==> src/rtl/rng_game_pkg.sv <==
// Shared definitions for the reaction game: FSM state encoding and the
// default timing constants used by the RNG, timer and display stages.
package rng_game_pkg;

    typedef enum logic [1:0] {
        IDLE  = 2'd0,
        ARMED = 2'd1,
        GO    = 2'd2,
        DONE  = 2'd3
    } state_t;

    localparam int TICK_DIV_DEF  = 50000;
    localparam int STEP_MS_DEF   = 250;
    localparam int MIN_STEPS_DEF = 2;

    // Step count holds rng_value + MIN_STEPS; 5 bits covers 15 + 2.
    localparam int STEP_W = 5;

endpackage

==> src/rtl/tick_prescaler.sv <==
// Divides clk down to a 1 ms tick; clr restarts the count so the first
// tick after a clear arrives TICK_DIV cycles later.
module tick_prescaler
    import rng_game_pkg::*;
#(
    parameter int TICK_DIV = TICK_DIV_DEF
) (
    input  logic clk,
    input  logic rst,
    input  logic clr,
    output logic tick
);

    localparam int CNT_W = (TICK_DIV > 1) ? $clog2(TICK_DIV) : 1;
    localparam logic [CNT_W-1:0] CNT_LAST = CNT_W'(TICK_DIV - 1);

    logic [CNT_W-1:0] cnt_reg;

    assign tick = (cnt_reg == CNT_LAST);

    always_ff @(posedge clk or negedge rst) begin
        if (!rst) begin
            cnt_reg <= '0;
        end else if (clr || tick) begin
            cnt_reg <= '0;
        end else begin
            cnt_reg <= cnt_reg + CNT_W'(1);
        end
    end

endmodule

==> src/rtl/reaction_timer.sv <==
// Reaction timer: waits a random delay after a new RNG value, lights GO,
// then measures the press latency in ms (or flags false start / timeout).
module reaction_timer
    import rng_game_pkg::*;
#(
    parameter int TICK_DIV  = TICK_DIV_DEF,
    parameter int STEP_MS   = STEP_MS_DEF,
    parameter int MIN_STEPS = MIN_STEPS_DEF,
    parameter int RT_W      = 10
) (
    input  logic            clk,
    input  logic            rst,
    input  logic            rng_en,
    input  logic [3:0]      rng_value,
    input  logic            btn,
    output logic            go_led,
    output logic            busy,
    output logic            result_valid,
    output logic [RT_W-1:0] reaction_ms,
    output logic            false_start,
    output logic            timeout
);

    localparam int MS_W = (STEP_MS > 1) ? $clog2(STEP_MS) : 1;
    localparam logic [MS_W-1:0] MS_LAST = MS_W'(STEP_MS - 1);
    localparam logic [RT_W-1:0] RT_MAX  = '1;
    localparam logic [RT_W-1:0] RT_LAST = RT_MAX - RT_W'(1);

    state_t            state_reg, state_next;
    logic              rng_en_prev_reg;
    logic [STEP_W-1:0] step_reg;
    logic [MS_W-1:0]   ms_reg;
    logic [RT_W-1:0]   rt_reg;
    logic [RT_W-1:0]   reaction_reg;
    logic              false_start_reg;
    logic              timeout_reg;

    logic              tick;
    logic              clr;
    logic              start_run;
    logic              expire;
    logic              false_hit;
    logic              press_hit;
    logic              timeout_hit;
    logic [STEP_W-1:0] step_load;

    assign step_load = STEP_W'(rng_value) + STEP_W'(MIN_STEPS);
    assign clr       = (state_next != state_reg);

    tick_prescaler #(
        .TICK_DIV (TICK_DIV)
    ) u_prescaler (
        .clk  (clk),
        .rst  (rst),
        .clr  (clr),
        .tick (tick)
    );

    always_ff @(posedge clk or negedge rst) begin
        if (!rst) begin
            state_reg <= IDLE;
        end else begin
            state_reg <= state_next;
        end
    end

    // The button is examined before delay expiry / timeout in every state.
    always_comb begin
        state_next  = state_reg;
        start_run   = 1'b0;
        expire      = 1'b0;
        false_hit   = 1'b0;
        press_hit   = 1'b0;
        timeout_hit = 1'b0;
        case (state_reg)
            IDLE: begin
                if (rng_en && !rng_en_prev_reg) begin
                    start_run  = 1'b1;
                    state_next = ARMED;
                end
            end
            ARMED: begin
                if (!btn) begin
                    false_hit  = 1'b1;
                    state_next = DONE;
                end else if (tick && (ms_reg == MS_LAST) && (step_reg <= STEP_W'(1))) begin
                    expire     = 1'b1;
                    state_next = GO;
                end
            end
            GO: begin
                if (!btn) begin
                    press_hit  = 1'b1;
                    state_next = DONE;
                end else if (tick && (rt_reg == RT_LAST)) begin
                    timeout_hit = 1'b1;
                    state_next  = DONE;
                end
            end
            DONE: begin
                state_next = IDLE;
            end
            default: begin
                state_next = IDLE;
            end
        endcase
    end

    always_ff @(posedge clk or negedge rst) begin
        if (!rst) begin
            rng_en_prev_reg <= 1'b0;
            step_reg        <= '0;
            ms_reg          <= '0;
            rt_reg          <= '0;
            reaction_reg    <= '0;
            false_start_reg <= 1'b0;
            timeout_reg     <= 1'b0;
        end else begin
            rng_en_prev_reg <= rng_en;
            if (start_run) begin
                step_reg        <= step_load;
                ms_reg          <= '0;
                rt_reg          <= '0;
                reaction_reg    <= '0;
                false_start_reg <= 1'b0;
                timeout_reg     <= 1'b0;
            end else begin
                if ((state_reg == ARMED) && tick) begin
                    if (ms_reg == MS_LAST) begin
                        ms_reg   <= '0;
                        step_reg <= step_reg - STEP_W'(1);
                    end else begin
                        ms_reg <= ms_reg + MS_W'(1);
                    end
                end
                if (expire) begin
                    rt_reg <= '0;
                end else if ((state_reg == GO) && tick) begin
                    rt_reg <= rt_reg + RT_W'(1);
                end
                if (false_hit) begin
                    false_start_reg <= 1'b1;
                    reaction_reg    <= '0;
                end
                if (press_hit) begin
                    reaction_reg <= rt_reg;
                end
                if (timeout_hit) begin
                    reaction_reg <= RT_MAX;
                    timeout_reg  <= 1'b1;
                end
            end
        end
    end

    assign go_led       = (state_reg == GO);
    assign busy         = (state_reg != IDLE);
    assign result_valid = (state_reg == DONE);
    assign reaction_ms  = reaction_reg;
    assign false_start  = false_start_reg;
    assign timeout      = timeout_reg;

endmodule

==> config.mk <==
export PLATFORM = ihp-sg13g2
export DESIGN_NAME = reaction_timer
export DESIGN_NICKNAME = d
export VERILOG_FILES = /design/src/rtl/rng_game_pkg.sv /design/src/rtl/tick_prescaler.sv /design/src/rtl/reaction_timer.sv
export SDC_FILE = /design/constraint.sdc
export NUM_CORES = 1
export LEC_CHECK = 0
export BUFFER_PORTS_ARGS = -buffer_cell sg13g2_buf_2
export CAP_MARGIN = 10
export CORE_ASPECT_RATIO = 1.25
export CORE_MARGIN = 24
export CORE_UTILIZATION = 36
export DETAILED_ROUTE_END_ITERATION = 6
export PLACE_DENSITY_LB_ADDON = 0.05
export RECOVER_POWER = 50
export SYNTH_ARGS = -nofsm -noshare
export SYNTH_HDL_FRONTEND = slang
export SYNTH_SLANG_ARGS = --single-unit
==> constraint.sdc <==
create_clock -name clk -period 1.6 [get_ports clk]
set_input_delay 0.08 -clock clk [delete_from_list [all_inputs] [get_ports clk]]
set_output_delay 0.08 -clock clk [all_outputs]
set_load 0.1 [all_outputs]
# After elaboration in Yosys (flattened, before gate mapping)
# Cells that the tools add are included.
# word_totals
register_bits	54
in_bits	8
out_inout_bits	15
wordCells	74
# classes
add_sub_neg	5
order_cmp	1
eq_ne	7
muxes	35
reduce_logical	17
# ops
operator	n
two-way mux 10 bit	7
two-way mux 8 bit	3
adder 16 x 1 -> 16 bit, second input constant	1
equality test 16 bit, second input constant	1
two-way mux 16 bit	1
two-way mux 1 bit	15
two-way mux 5 bit	3
adder 10 x 1 -> 10 bit, second input constant	1
equality test 10 bit, second input constant	1
two-way mux 2 bit	5
nonzero test 2 bit	5
adder 8 x 1 -> 8 bit, second input constant	1
equality test 8 bit, second input constant	1
one-hot mux 2 bit (4 select lines)	1
logical AND 1 bit	6
adder 4 x 2 -> 5 bit, second input constant	1
less-or-equal comparator 5 x 1 -> 1 bit, second input constant	1
subtractor 5 x 1 -> 5 bit, second input constant	1
equality test 2 bit, second input constant	2
nonzero test 4 bit	1
nonzero test 3 bit	1
equality test 2 x 1 -> 1 bit, second input constant	1
zero test 2 bit	1
inequality test 2 bit	1
3 further kinds	3

# Logic depth before layout (Yosys ltp)
# Gate-level depths: netlist (run 1).
# logic_depth
depth_word	9
depth_mapped	8
depth_no_buf	6

# By module
# Synthesis (run 1) repeated with hierarchy kept, for this count alone.
# unflattened
cells_unflattened	302
hier_area_um2	5005.8
# modules_own_cells
module	instances	cells_each	area_per_inst_um2	seq_area_each_um2
reaction_timer	1	219	3519.8	1861.6
tick_prescaler	1	83	1486.0	783.8

# Least setup slack after synthesis (run 1)
# OpenSTA, ideal clock, no wires.
# synth_timing
path_kind	register to register
start	reg state_reg[1]
end	reg reaction_reg[0] (netlist: reaction_ms[0])
setup_time_ns	0.120
arrival_time_ns	1.152
required_ns	1.480
slack_ns	0.328
stages_incl_launch_ff	9
path_buffers	2
synth_period_minus_slack_ns	1.272
cell_sequence	dfrbpq_1 > buf_4 > nand2b_1 > inv_2 > and2_1 > nand4_1 > buf_2 > nand2_1 > a21o_1
# synth_between
elab_chain_len	5
word_cells_on_any_way	11
cone_classes	2 x eq/ne; 7 x mux; 2 x reduce/logical
# synth_lines
item	line	source
from (decl)	reaction_timer.sv:29	state_t state_reg, state_next;
from (signal assigned)	reaction_timer.sv:63	state_reg <= state_next;
equality test 2 bit *	-	
net go_led	reaction_timer.sv:16	output logic go_led,
two-way mux 1 bit	reaction_timer.sv:75	case (state_reg)
two-way mux 10 bit	reaction_timer.sv:145	if (press_hit) begin
two-way mux 10 bit	reaction_timer.sv:148	if (timeout_hit) begin
two-way mux 10 bit	reaction_timer.sv:120	if (start_run) begin
to (signal assigned)	reaction_timer.sv:146	reaction_reg <= rt_reg;
to (decl)	reaction_timer.sv:34	logic [RT_W-1:0] reaction_reg;
# The timed path passes the listed nets; every way through them passes the cells marked *.
# A chain may end at the register's enable or synchronous reset.

# Worst setup path in the final report (run 1)
# layout_timing
start	reg u_prescaler.cnt_reg[5]
end	reg reaction_reg[3] (netlist: reaction_ms[3])
# layout_between
elab_chain_len	7
word_cells_on_any_way	8
cone_classes	1 x eq/ne; 5 x mux; 2 x reduce/logical
# layout_lines
item	line	source
from (decl)	tick_prescaler.sv:17	logic [CNT_W-1:0] cnt_reg;
from (signal assigned)	tick_prescaler.sv:27	cnt_reg <= cnt_reg + CNT_W'(1);
equality test 16 bit *	tick_prescaler.sv:19	assign tick = (cnt_reg == CNT_LAST);
logical AND 1 bit *	reaction_timer.sv:95	end else if (tick && (rt_reg == RT_LAST)) begin
two-way mux 1 bit *	reaction_timer.sv:95	
two-way mux 1 bit *	reaction_timer.sv:92	if (!btn) begin
two-way mux 1 bit *	reaction_timer.sv:75	
two-way mux 10 bit	reaction_timer.sv:148	
two-way mux 10 bit	reaction_timer.sv:120	
# Every way passes the cells marked *; elsewhere a longest branch is shown, timed or not.

==> flow_metrics.env, run 1 <==
export IMPL_status="finished clean"
export IMPL_r2r_cells=7
export IMPL_cts_resized=0
export IMPL_synth_top_area_cell="dfrbpq_1"
export IMPL_max_cap_viol_count=0
export IMPL_cp_data_arrival_time_ns=1.57
export IMPL_syn_to_final_growth_pct=10.7
export IMPL_nets=395
export IMPL_power_density_nw_per_um2=571
export IMPL_critPathMaxStageDelay_ns=0.22
export IMPL_multi_input_area_um2=2430
export IMPL_fillCellCount=923
export IMPL_worst_slack_ns=0.161
export IMPL_grt_ovfl_total=0
export IMPL_netlist_instances=321
export IMPL_synth_ff_type="dfrbpq_1"
export IMPL_fin_crit_sh=0.899
export IMPL_clockBufferDepth=2
export IMPL_yosysMostFrequentCell="dfrbpq_1"
export IMPL_syn_area_um2=5260
export IMPL_start_kind="flop"
export IMPL_wl_metal3_um=4060
export IMPL_reg2reg_to="reaction_ms[3]$_DFFE_PN0P_"
export IMPL_cts_made_buffers=9
export IMPL_slowest_stage="dfrbpq_1"
export IMPL_drc=0
export IMPL_num_antenna_cells=0
export IMPL_grt_pass1_vias=2372
export IMPL_synthesis_nets=329
export IMPL_drv_fanout=0
export IMPL_num_vias=2394
export IMPL_die_w_um=156
export IMPL_cpLargestDelayFamily="simple AND/OR/NAND/NOR gates"
export IMPL_synthTopCellsByArea="dfrbpq_1 (50%), nand2_1 (5.8%), nor2_1 (4.8%)"
export IMPL_seq_area_um2=2650
export IMPL_tritoncts="done"
export IMPL_hold_violations=0
export IMPL_grt_use_total=0.0486
export IMPL_grt_pass1_wl_um=15500
export IMPL_r2r_start="u_prescaler.cnt_reg[5]$_DFF_PN0_"
export IMPL_min_path_cells=3
export IMPL_cts_sinks=54
export IMPL_fin_util=0.408
export IMPL_routed_wl_um=10000
export IMPL_drt_iter0_drc=130
export IMPL_clk_pin_slew_ns=0.05
export IMPL_hpwlAfterDp_um=7680
export IMPL_ant_nets=0
export IMPL_tightest_slew_ns=0.436
export IMPL_path_max_fanout=8
export IMPL_drive_gt1_frac=0.101
export IMPL_wl_metal4_um=212
export IMPL_synth_seq_cells=54
export IMPL_wl_per_cell_um=25.9
export IMPL_fin_hold_ws_ns=0.0972
export IMPL_portBuffers=22
export IMPL_yosysWarnings=1
export IMPL_min_from="rng_value[1]"
export IMPL_nWellTaps=0
export IMPL_slew_headroom=0.826
export IMPL_largest_reg_flops=16
export IMPL_setup_tns_ns=0
export IMPL_fmax_ghz=0.695
export IMPL_yosys_top_cells_count="dfrbpq_1 (54), nand2_1 (42), nor2_1 (35)"
export IMPL_finalSetupViolCount=0
export IMPL_vdd_drop_max_mv=7.61
export IMPL_globalplace_congestion=0.490
export IMPL_cp_cell_sequence="or2_2 -> nor4_2 -> buf_1 -> nand3_1 -> a21o_1 -> buf_1 -> a21o_1"
export IMPL_holdPathEnd="step_reg[1]$_DFFE_PN0P_"
export IMPL_clk_latency_ns=0.24
export IMPL_die_y_um=183
export IMPL_r2r_slack_ns=0.16
export IMPL_finClkSkew_ns=0.00917
export IMPL_crit_type="flop to flop"
export IMPL_worstHoldPathType="primary input to flop"
export IMPL_syn_area_per_cell_um2=16.4
export IMPL_vias_per_cell=6.19
export IMPL_maxSlewViolCount=0
export IMPL_rsz0062_at_grt="no"
export IMPL_endpoint_kind="flop"
export IMPL_std_cell_rows=35
export IMPL_ys_seq_area_frac=0.503
export IMPL_h_tree_depth=3
export IMPL_start_util=0.368
export IMPL_power_leakage_nw=542
export IMPL_antenna_found_initial=0
export IMPL_grt_max_degree=9
export IMPL_detailedPlace_worstSlack_ns=0.0765
export IMPL_firstDrtPassIters=4
export IMPL_synth_distinct_cells=33
export IMPL_wl_metal2_um=5730
export IMPL_io_pins=23
export IMPL_crit_buf_inv=2
export IMPL_fp_coreArea_um2=14300
export IMPL_yosysTopAreaCellShare=0.503
export IMPL_required_ns=1.73
export IMPL_min_period_ns=1.44
export IMPL_die_area_um2=28600
export IMPL_cts_root_buf="buf_4"
[cell type report]
cell class | instances | share of cell area
Clock buffer | 9 | 0.0224
Clock inverter | 2 | 0.00187
Inverter | 15 | 0.0143
Multi-Input combinational cell | 242 | 0.417
Sequential cell | 54 | 0.454
Timing Repair Buffer | 65 | 0.0906
[worst min-delay path: stages]
cell	delay (ns)
buf_2	0.07
nand2b_1	0.08
nand3b_1	0.07
[where the power goes]
group | switching, mW | internal, mW
logic | 0.499 | 0.215
clock network | 0.312 | 0.212
registers | 0.0859 | 2.00
[cell families after synthesis]
group,count (synthesis),share of synthesized area
and+or+nand+nor,165,0.289
DFF,54,0.503
AOI/OAI and AO/OA,52,0.102
buffers and inverters,25,0.0362
xor gates and xnor gates,23,0.0634
muxes,2,0.00724
[layer usage]
layer	vias up	GRT usage	part of all wire
Metal2	1055	0.127	0.57
Metal1	1290	-	-
Metal5	-	0	0
Metal3	49	0.0717	0.41
Metal4	0	0.00111	0.021
[placed cells by master (no fill, tap or decap), drive strengths merged, types with 3 or more instances in the layout]
master | synthesis | layout
buf | 10 | 72
dfrbpq | 54 | 54
nand2 | 43 | 43
nor2 | 35 | 35
a21oi | 17 | 17
o21ai | 17 | 17
inv | 15 | 17
nand4 | 16 | 16
nand3 | 14 | 14
xor2 | 13 | 13
a21o | 13 | 13
and2 | 11 | 11
xnor2 | 10 | 10
nor3 | 10 | 10
nand2b | 9 | 9
nor4 | 9 | 9
or2 | 5 | 5
and4 | 4 | 4
or3 | 4 | 4
a22oi | 3 | 3
[per-stage QoR]
step / instances / cell area [µm²] / power [mW]
floorplan: 321 / 5260 / 2.61
global placement: 372 / 5640 / 2.84
detailed placement: 372 / 5640 / 2.84
CTS: 385 / 5820 / 3.37
global route: 387 / 5830 / 3.50
finish: 387 / 5830 / 3.33
[worst max path at each step]
stage,from,endpoint,slack [ns],cells past startpoint
2_1_floorplan,state_reg[1]$_DFF_PN0_,reaction_ms[0]$_DFFE_PN0P_,0.33,8
4_1_cts,rt_reg[1]$_DFFE_PN0P_,reaction_ms[3]$_DFFE_PN0P_,0.05,6
6_report,u_prescaler.cnt_reg[5]$_DFF_PN0_,reaction_ms[3]$_DFFE_PN0P_,0.16,7
5_1_grt,u_prescaler.cnt_reg[1]$_DFF_PN0_,rt_reg[3]$_DFFE_PN0P_,0.007,6
3_5_place_dp,rt_reg[1]$_DFFE_PN0P_,reaction_ms[3]$_DFFE_PN0P_,0.08,6
3_3_place_gp,rt_reg[1]$_DFFE_PN0P_,reaction_ms[4]$_DFFE_PN0P_,0.07,6
[repair_timing]
item	in CTS	in global routing
hold buffers	2	0
setup buffers	0	2
hold endpoints to repair	2	0
endpoints found under the setup margin	0	9
Power figures use the tool's default switching activity.
==> run 2: changes to the inputs <==
- REMOVE_ABC_BUFFERS: unset -> 1
==> flow_metrics.env, run 2 (synthesis results as in run 1) <==
export IMPL_tritoncts="done"
export IMPL_crit_type="flop to flop"
export IMPL_setup_tns_ns=0
export IMPL_num_vias=2398
export IMPL_drv_fanout=0
export IMPL_final_cell_mix="dfrbpq_1 (54), buf_1 (45), nand2_1 (42), nor2_1 (35), buf_2 (18)"
export IMPL_wl_metal4_um=214
export IMPL_r2r_slack_ns=0.19
export IMPL_layout_commonest_cell="dfrbpq_1"
export IMPL_grt_max_degree=9
export IMPL_grt_use_total=0.0490
export IMPL_fillCellCount=926
export IMPL_h_tree_depth=3
export IMPL_min_period_ns=1.41
export IMPL_drt_iter0_drc=118
export IMPL_grt_ovfl_total=0
export IMPL_portBuffers=22
export IMPL_worstHoldPathType="primary input to flop"
export IMPL_fin_util=0.407
export IMPL_num_antenna_cells=0
export IMPL_fmax_ghz=0.710
export IMPL_power_leakage_nw=543
export IMPL_nWellTaps=0
export IMPL_endpoint_kind="flop"
export IMPL_status="finished clean"
export IMPL_slowest_stage="dfrbpq_1"
export IMPL_firstDrtPassIters=4
export IMPL_clockBufferDepth=2
export IMPL_globalplace_congestion=0.495
export IMPL_cts_root_buf="buf_4"
export IMPL_slew_headroom=0.831
export IMPL_grt_pass1_wl_um=15800
export IMPL_cp_data_arrival_time_ns=1.51
export IMPL_maxSlewViolCount=0
export IMPL_largest_reg_flops=16
export IMPL_fin_hold_ws_ns=0.0132
export IMPL_routed_wl_um=9780
export IMPL_start_kind="flop"
export IMPL_hold_violations=0
export IMPL_cts_made_buffers=9
export IMPL_vdd_drop_max_mv=4.71
export IMPL_die_area_um2=28600
export IMPL_wl_metal2_um=5350
export IMPL_required_ns=1.70
export IMPL_finalSetupViolCount=0
export IMPL_drc=0
export IMPL_wl_metal3_um=4220
export IMPL_fp_coreArea_um2=14300
export IMPL_io_pins=23
export IMPL_tightest_slew_ns=0.424
export IMPL_finClkSkew_ns=0.00889
export IMPL_clk_pin_slew_ns=0.06
export IMPL_critPathMaxStageDelay_ns=0.22
export IMPL_drive_gt1_frac=0.103
export IMPL_vias_per_cell=6.20
export IMPL_fin_crit_sh=0.880
export IMPL_cp_cell_sequence="or2_2 -> nor4_2 -> buf_2 -> and3_1 -> buf_1 -> nand3_1 -> a221oi_1"
export IMPL_max_cap_viol_count=0
export IMPL_path_max_fanout=6
export IMPL_syn_to_final_growth_pct=10.5
export IMPL_grt_pass1_vias=2473
export IMPL_std_cell_rows=35
export IMPL_wl_per_cell_um=25.3
export IMPL_cts_sinks=54
export IMPL_power_density_nw_per_um2=567
export IMPL_antenna_found_initial=0
export IMPL_nets=395
export IMPL_die_y_um=183
export IMPL_die_w_um=156
export IMPL_ant_nets=0
export IMPL_start_util=0.368
export IMPL_hpwlAfterDp_um=7470
export IMPL_clk_latency_ns=0.24
export IMPL_rsz0062_at_grt="no"
## run 2: changes by cell type in the layout (fill, tap and decap cells not counted), sizes merged
| cell | previous run | this run |
|---|---|---|
| buf | 72 | 73 |
| dlygate4sd3 | 2 | 1 |
## run 2: worst max-delay path, delay by kind of cell (launching register included)
family	cells	cell delay, ns
AOI/OAI and AO/OA	1	0.13
buffers and inverters	2	0.29
DFF	1	0.22
and+or+nand+nor	4	0.63
## run 2: through the flow
stage	cell area (µm²)	instances	power [mW]	setup WS (ns)
2_1_floorplan	5160	311	2.58	0.0949
3_3_place_gp	5620	369	2.83	0.0390
5_1_grt	5820	387	3.47	0.0343
6_report	5820	387	3.30	0.191
4_1_cts	5780	381	3.34	0.0221
3_5_place_dp	5620	369	2.83	0.0337
## run 2: where the power goes
part / internal, mW / switching, mW
clock: 0.212 / 0.292
sequential: 2.01 / 0.0896
combinational: 0.206 / 0.493
total: 2.42 / 0.875
## run 2: final timing paths
kind / from / end / cells past startpoint
hold reg to reg: timeout$_DFFE_PN0P_ / timeout$_DFFE_PN0P_ / 2
setup / recovery: u_prescaler.cnt_reg[5]$_DFF_PN0_ / ms_reg[3]$_DFFE_PN0P_ / 7
setup reg to reg: u_prescaler.cnt_reg[5]$_DFF_PN0_ / ms_reg[3]$_DFFE_PN0P_ / 7
min in group asynchronous: rst / ms_reg[5]$_DFFE_PN0P_ / 1
hold / removal: rng_value[0] / step_reg[0]$_DFFE_PN0P_ / 3
max in group asynchronous: rst / reaction_ms[8]$_DFFE_PN0P_ / 3
## run 2: per-layer routing
layer / track usage / part of all wire / vias up
Metal5: 0 / 0 / -
Metal2: 0.126 / 0.55 / 1083
Metal4: 0 / 0.022 / 0
Metal3: 0.0751 / 0.43 / 28
Metal1: - / - / 1287
## run 2: area by class of cell
class | count | area (µm²) | area share
multi-input combinational | 242 | 2430 | 0.417
clock inverter | 2 | 10.9 | 0.00187
sequential | 54 | 2650 | 0.455
inverter | 15 | 83.5 | 0.0143
timing repair buffer | 65 | 521 | 0.0895
clock buffer | 9 | 131 | 0.0225
## run 2: repair_timing
action | in CTS | in global routing
hold endpoints to repair | 1 | 0
hold buffers | 1 | 0
setup buffers | 0 | 6
gates resized for setup | 0 | 0
endpoints found under the setup margin | 0 | 18
==> run 3: changes to the inputs <==
- REMOVE_ABC_BUFFERS: 1 -> unset
- clock period: 1.6 -> 1.7 ns (I/O delays scaled with it)
==> flow_metrics.env, run 3 (synthesis results as in run 1) <==
export IMPL_num_vias=2358
export IMPL_r2r_start="u_prescaler.cnt_reg[4]$_DFF_PN0_"
export IMPL_grt_ovfl_total=0
export IMPL_holdPathEnd="step_reg[0]$_DFFE_PN0P_"
export IMPL_cp_data_arrival_time_ns=1.62
export IMPL_rsz0062_at_grt="no"
export IMPL_tightest_slew_ns=0.422
export IMPL_maxSlewViolCount=0
export IMPL_die_y_um=183
export IMPL_r2r_slack_ns=0.21
export IMPL_clk_pin_slew_ns=0.05
export IMPL_std_cell_rows=35
export IMPL_nWellTaps=0
export IMPL_fin_crit_sh=0.879
export IMPL_grt_max_degree=9
export IMPL_grt_pass1_vias=2479
export IMPL_antenna_found_initial=0
export IMPL_num_antenna_cells=0
export IMPL_min_from="rng_value[0]"
export IMPL_power_leakage_nw=548
export IMPL_critPathMaxStageDelay_ns=0.30
export IMPL_drc=0
export IMPL_largest_reg_flops=16
export IMPL_worstHoldPathType="primary input to flop"
export IMPL_drive_gt1_frac=0.0976
export IMPL_syn_to_final_growth_pct=9.24
export IMPL_die_area_um2=28600
export IMPL_crit_type="flop to flop"
export IMPL_final_cell_mix="dfrbpq_1 (54), nand2_1 (42), buf_1 (40), nor2_1 (35)"
export IMPL_firstDrtPassIters=4
export IMPL_start_util=0.368
export IMPL_fillCellCount=913
export IMPL_min_path_cells=3
export IMPL_slew_headroom=0.832
export IMPL_setup_tns_ns=0
export IMPL_finalSetupViolCount=0
export IMPL_globalplace_congestion=0.490
export IMPL_required_ns=1.82
export IMPL_endpoint_kind="flop"
export IMPL_cts_root_buf="buf_4"
export IMPL_power_mw=3.11
export IMPL_worst_slack_ns=0.206
export IMPL_tritoncts="done"
export IMPL_min_period_ns=1.49
export IMPL_fp_coreArea_um2=14300
export IMPL_vias_per_cell=6.22
export IMPL_grt_pass1_wl_um=15900
export IMPL_cts_sinks=54
export IMPL_cp_cell_sequence="or2_2 -> nor4_2 -> and3_1 -> nand3_1 -> mux2_2"
export IMPL_ant_nets=0
export IMPL_layout_commonest_cell="dfrbpq_1"
export IMPL_hold_violations=0
export IMPL_nets=387
export IMPL_h_tree_depth=3
export IMPL_reg2reg_to="step_reg[4]$_DFFE_PN0P_"
export IMPL_status="finished clean"
export IMPL_grt_use_total=0.0495
export IMPL_postCtsSetupBuffers=0
export IMPL_drv_fanout=0
export IMPL_power_density_nw_per_um2=540
export IMPL_max_cap_viol_count=0
export IMPL_path_max_fanout=7
export IMPL_io_pins=23
export IMPL_cts_made_buffers=9
export IMPL_die_w_um=156
export IMPL_slowest_stage="and3_1"
export IMPL_finClkSkew_ns=0.00981
export IMPL_fmax_ghz=0.670
export IMPL_detailedPlace_worstSlack_ns=0.217
export IMPL_wl_per_cell_um=25.8
export IMPL_hpwlAfterDp_um=7560
export IMPL_vdd_drop_max_mv=6.39
export IMPL_clk_latency_ns=0.24
export IMPL_r2r_cells=5
export IMPL_drt_iter0_drc=98
export IMPL_portBuffers=22
export IMPL_routed_wl_um=9790
export IMPL_start_kind="flop"
export IMPL_clockBufferDepth=2
export IMPL_fin_util=0.402
==> run 3: cell count changes in the layout (fill, tap and decap cells not counted) <==
cell	change
buf_2	-2
buf_4	-1
buf_1	-5
==> run 3: how the worst max path moves through the flow <==
stage,start,to
floorplan,state_reg[1]$_DFF_PN0_,reaction_ms[0]$_DFFE_PN0P_
global placement,u_prescaler.cnt_reg[4]$_DFF_PN0_,reaction_ms[2]$_DFFE_PN0P_
detailed placement,u_prescaler.cnt_reg[8]$_DFF_PN0_,reaction_ms[3]$_DFFE_PN0P_
CTS,u_prescaler.cnt_reg[8]$_DFF_PN0_,reaction_ms[1]$_DFFE_PN0P_
global route,u_prescaler.cnt_reg[0]$_DFF_PN0_,timeout$_DFFE_PN0P_
finish,u_prescaler.cnt_reg[4]$_DFF_PN0_,step_reg[4]$_DFFE_PN0P_
==> run 3: where the power goes <==
| part | internal [mW] | switching [mW] |
|---|---|---|
| sequential | 1.89 | 0.0837 |
| combinational | 0.194 | 0.463 |
| clock | 0.199 | 0.279 |
| total | 2.28 | 0.826 |
==> run 3: critical path, delay by kind of cell (launching register included) <==
kind | cells | cell delay [ns]
flip-flops | 1 | 0.23
AND/OR/NAND/NOR | 4 | 0.96
multiplexers | 1 | 0.18
==> run 3: cell type report <==
type,instances,area (µm²),share of cell area
clock inverters,2,10.9,0.00189
multi-input cells,242,2430,0.422
repair buffers,57,452,0.0786
clock buffers,9,131,0.0227
flip-flops and latches,54,2650,0.460
inverters,15,83.5,0.0145
==> run 3: repair_timing <==
item | 4_1_cts | 5_1_grt
gates resized for setup | 0 | 0
hold endpoints to repair | 1 | 0
hold buffers | 1 | 0
==> run 3: metrics by stage <==
stage                     hold WS, ns  cell area [µm²]  cells
final                          0.0196             5750    379
after global routing          0.00921             5750    379
after CTS                     0.00773             5760    379
after detailed placement        0.188             5600    367
after global placement          0.187             5600    367
after floorplan                 0.117             5260    321
==> run 3: metal layers <==
layer   wire length [µm]  GRT usage
Metal5                 0          0
Metal4               102          0
Metal3              4040     0.0737
Metal2              5640      0.130
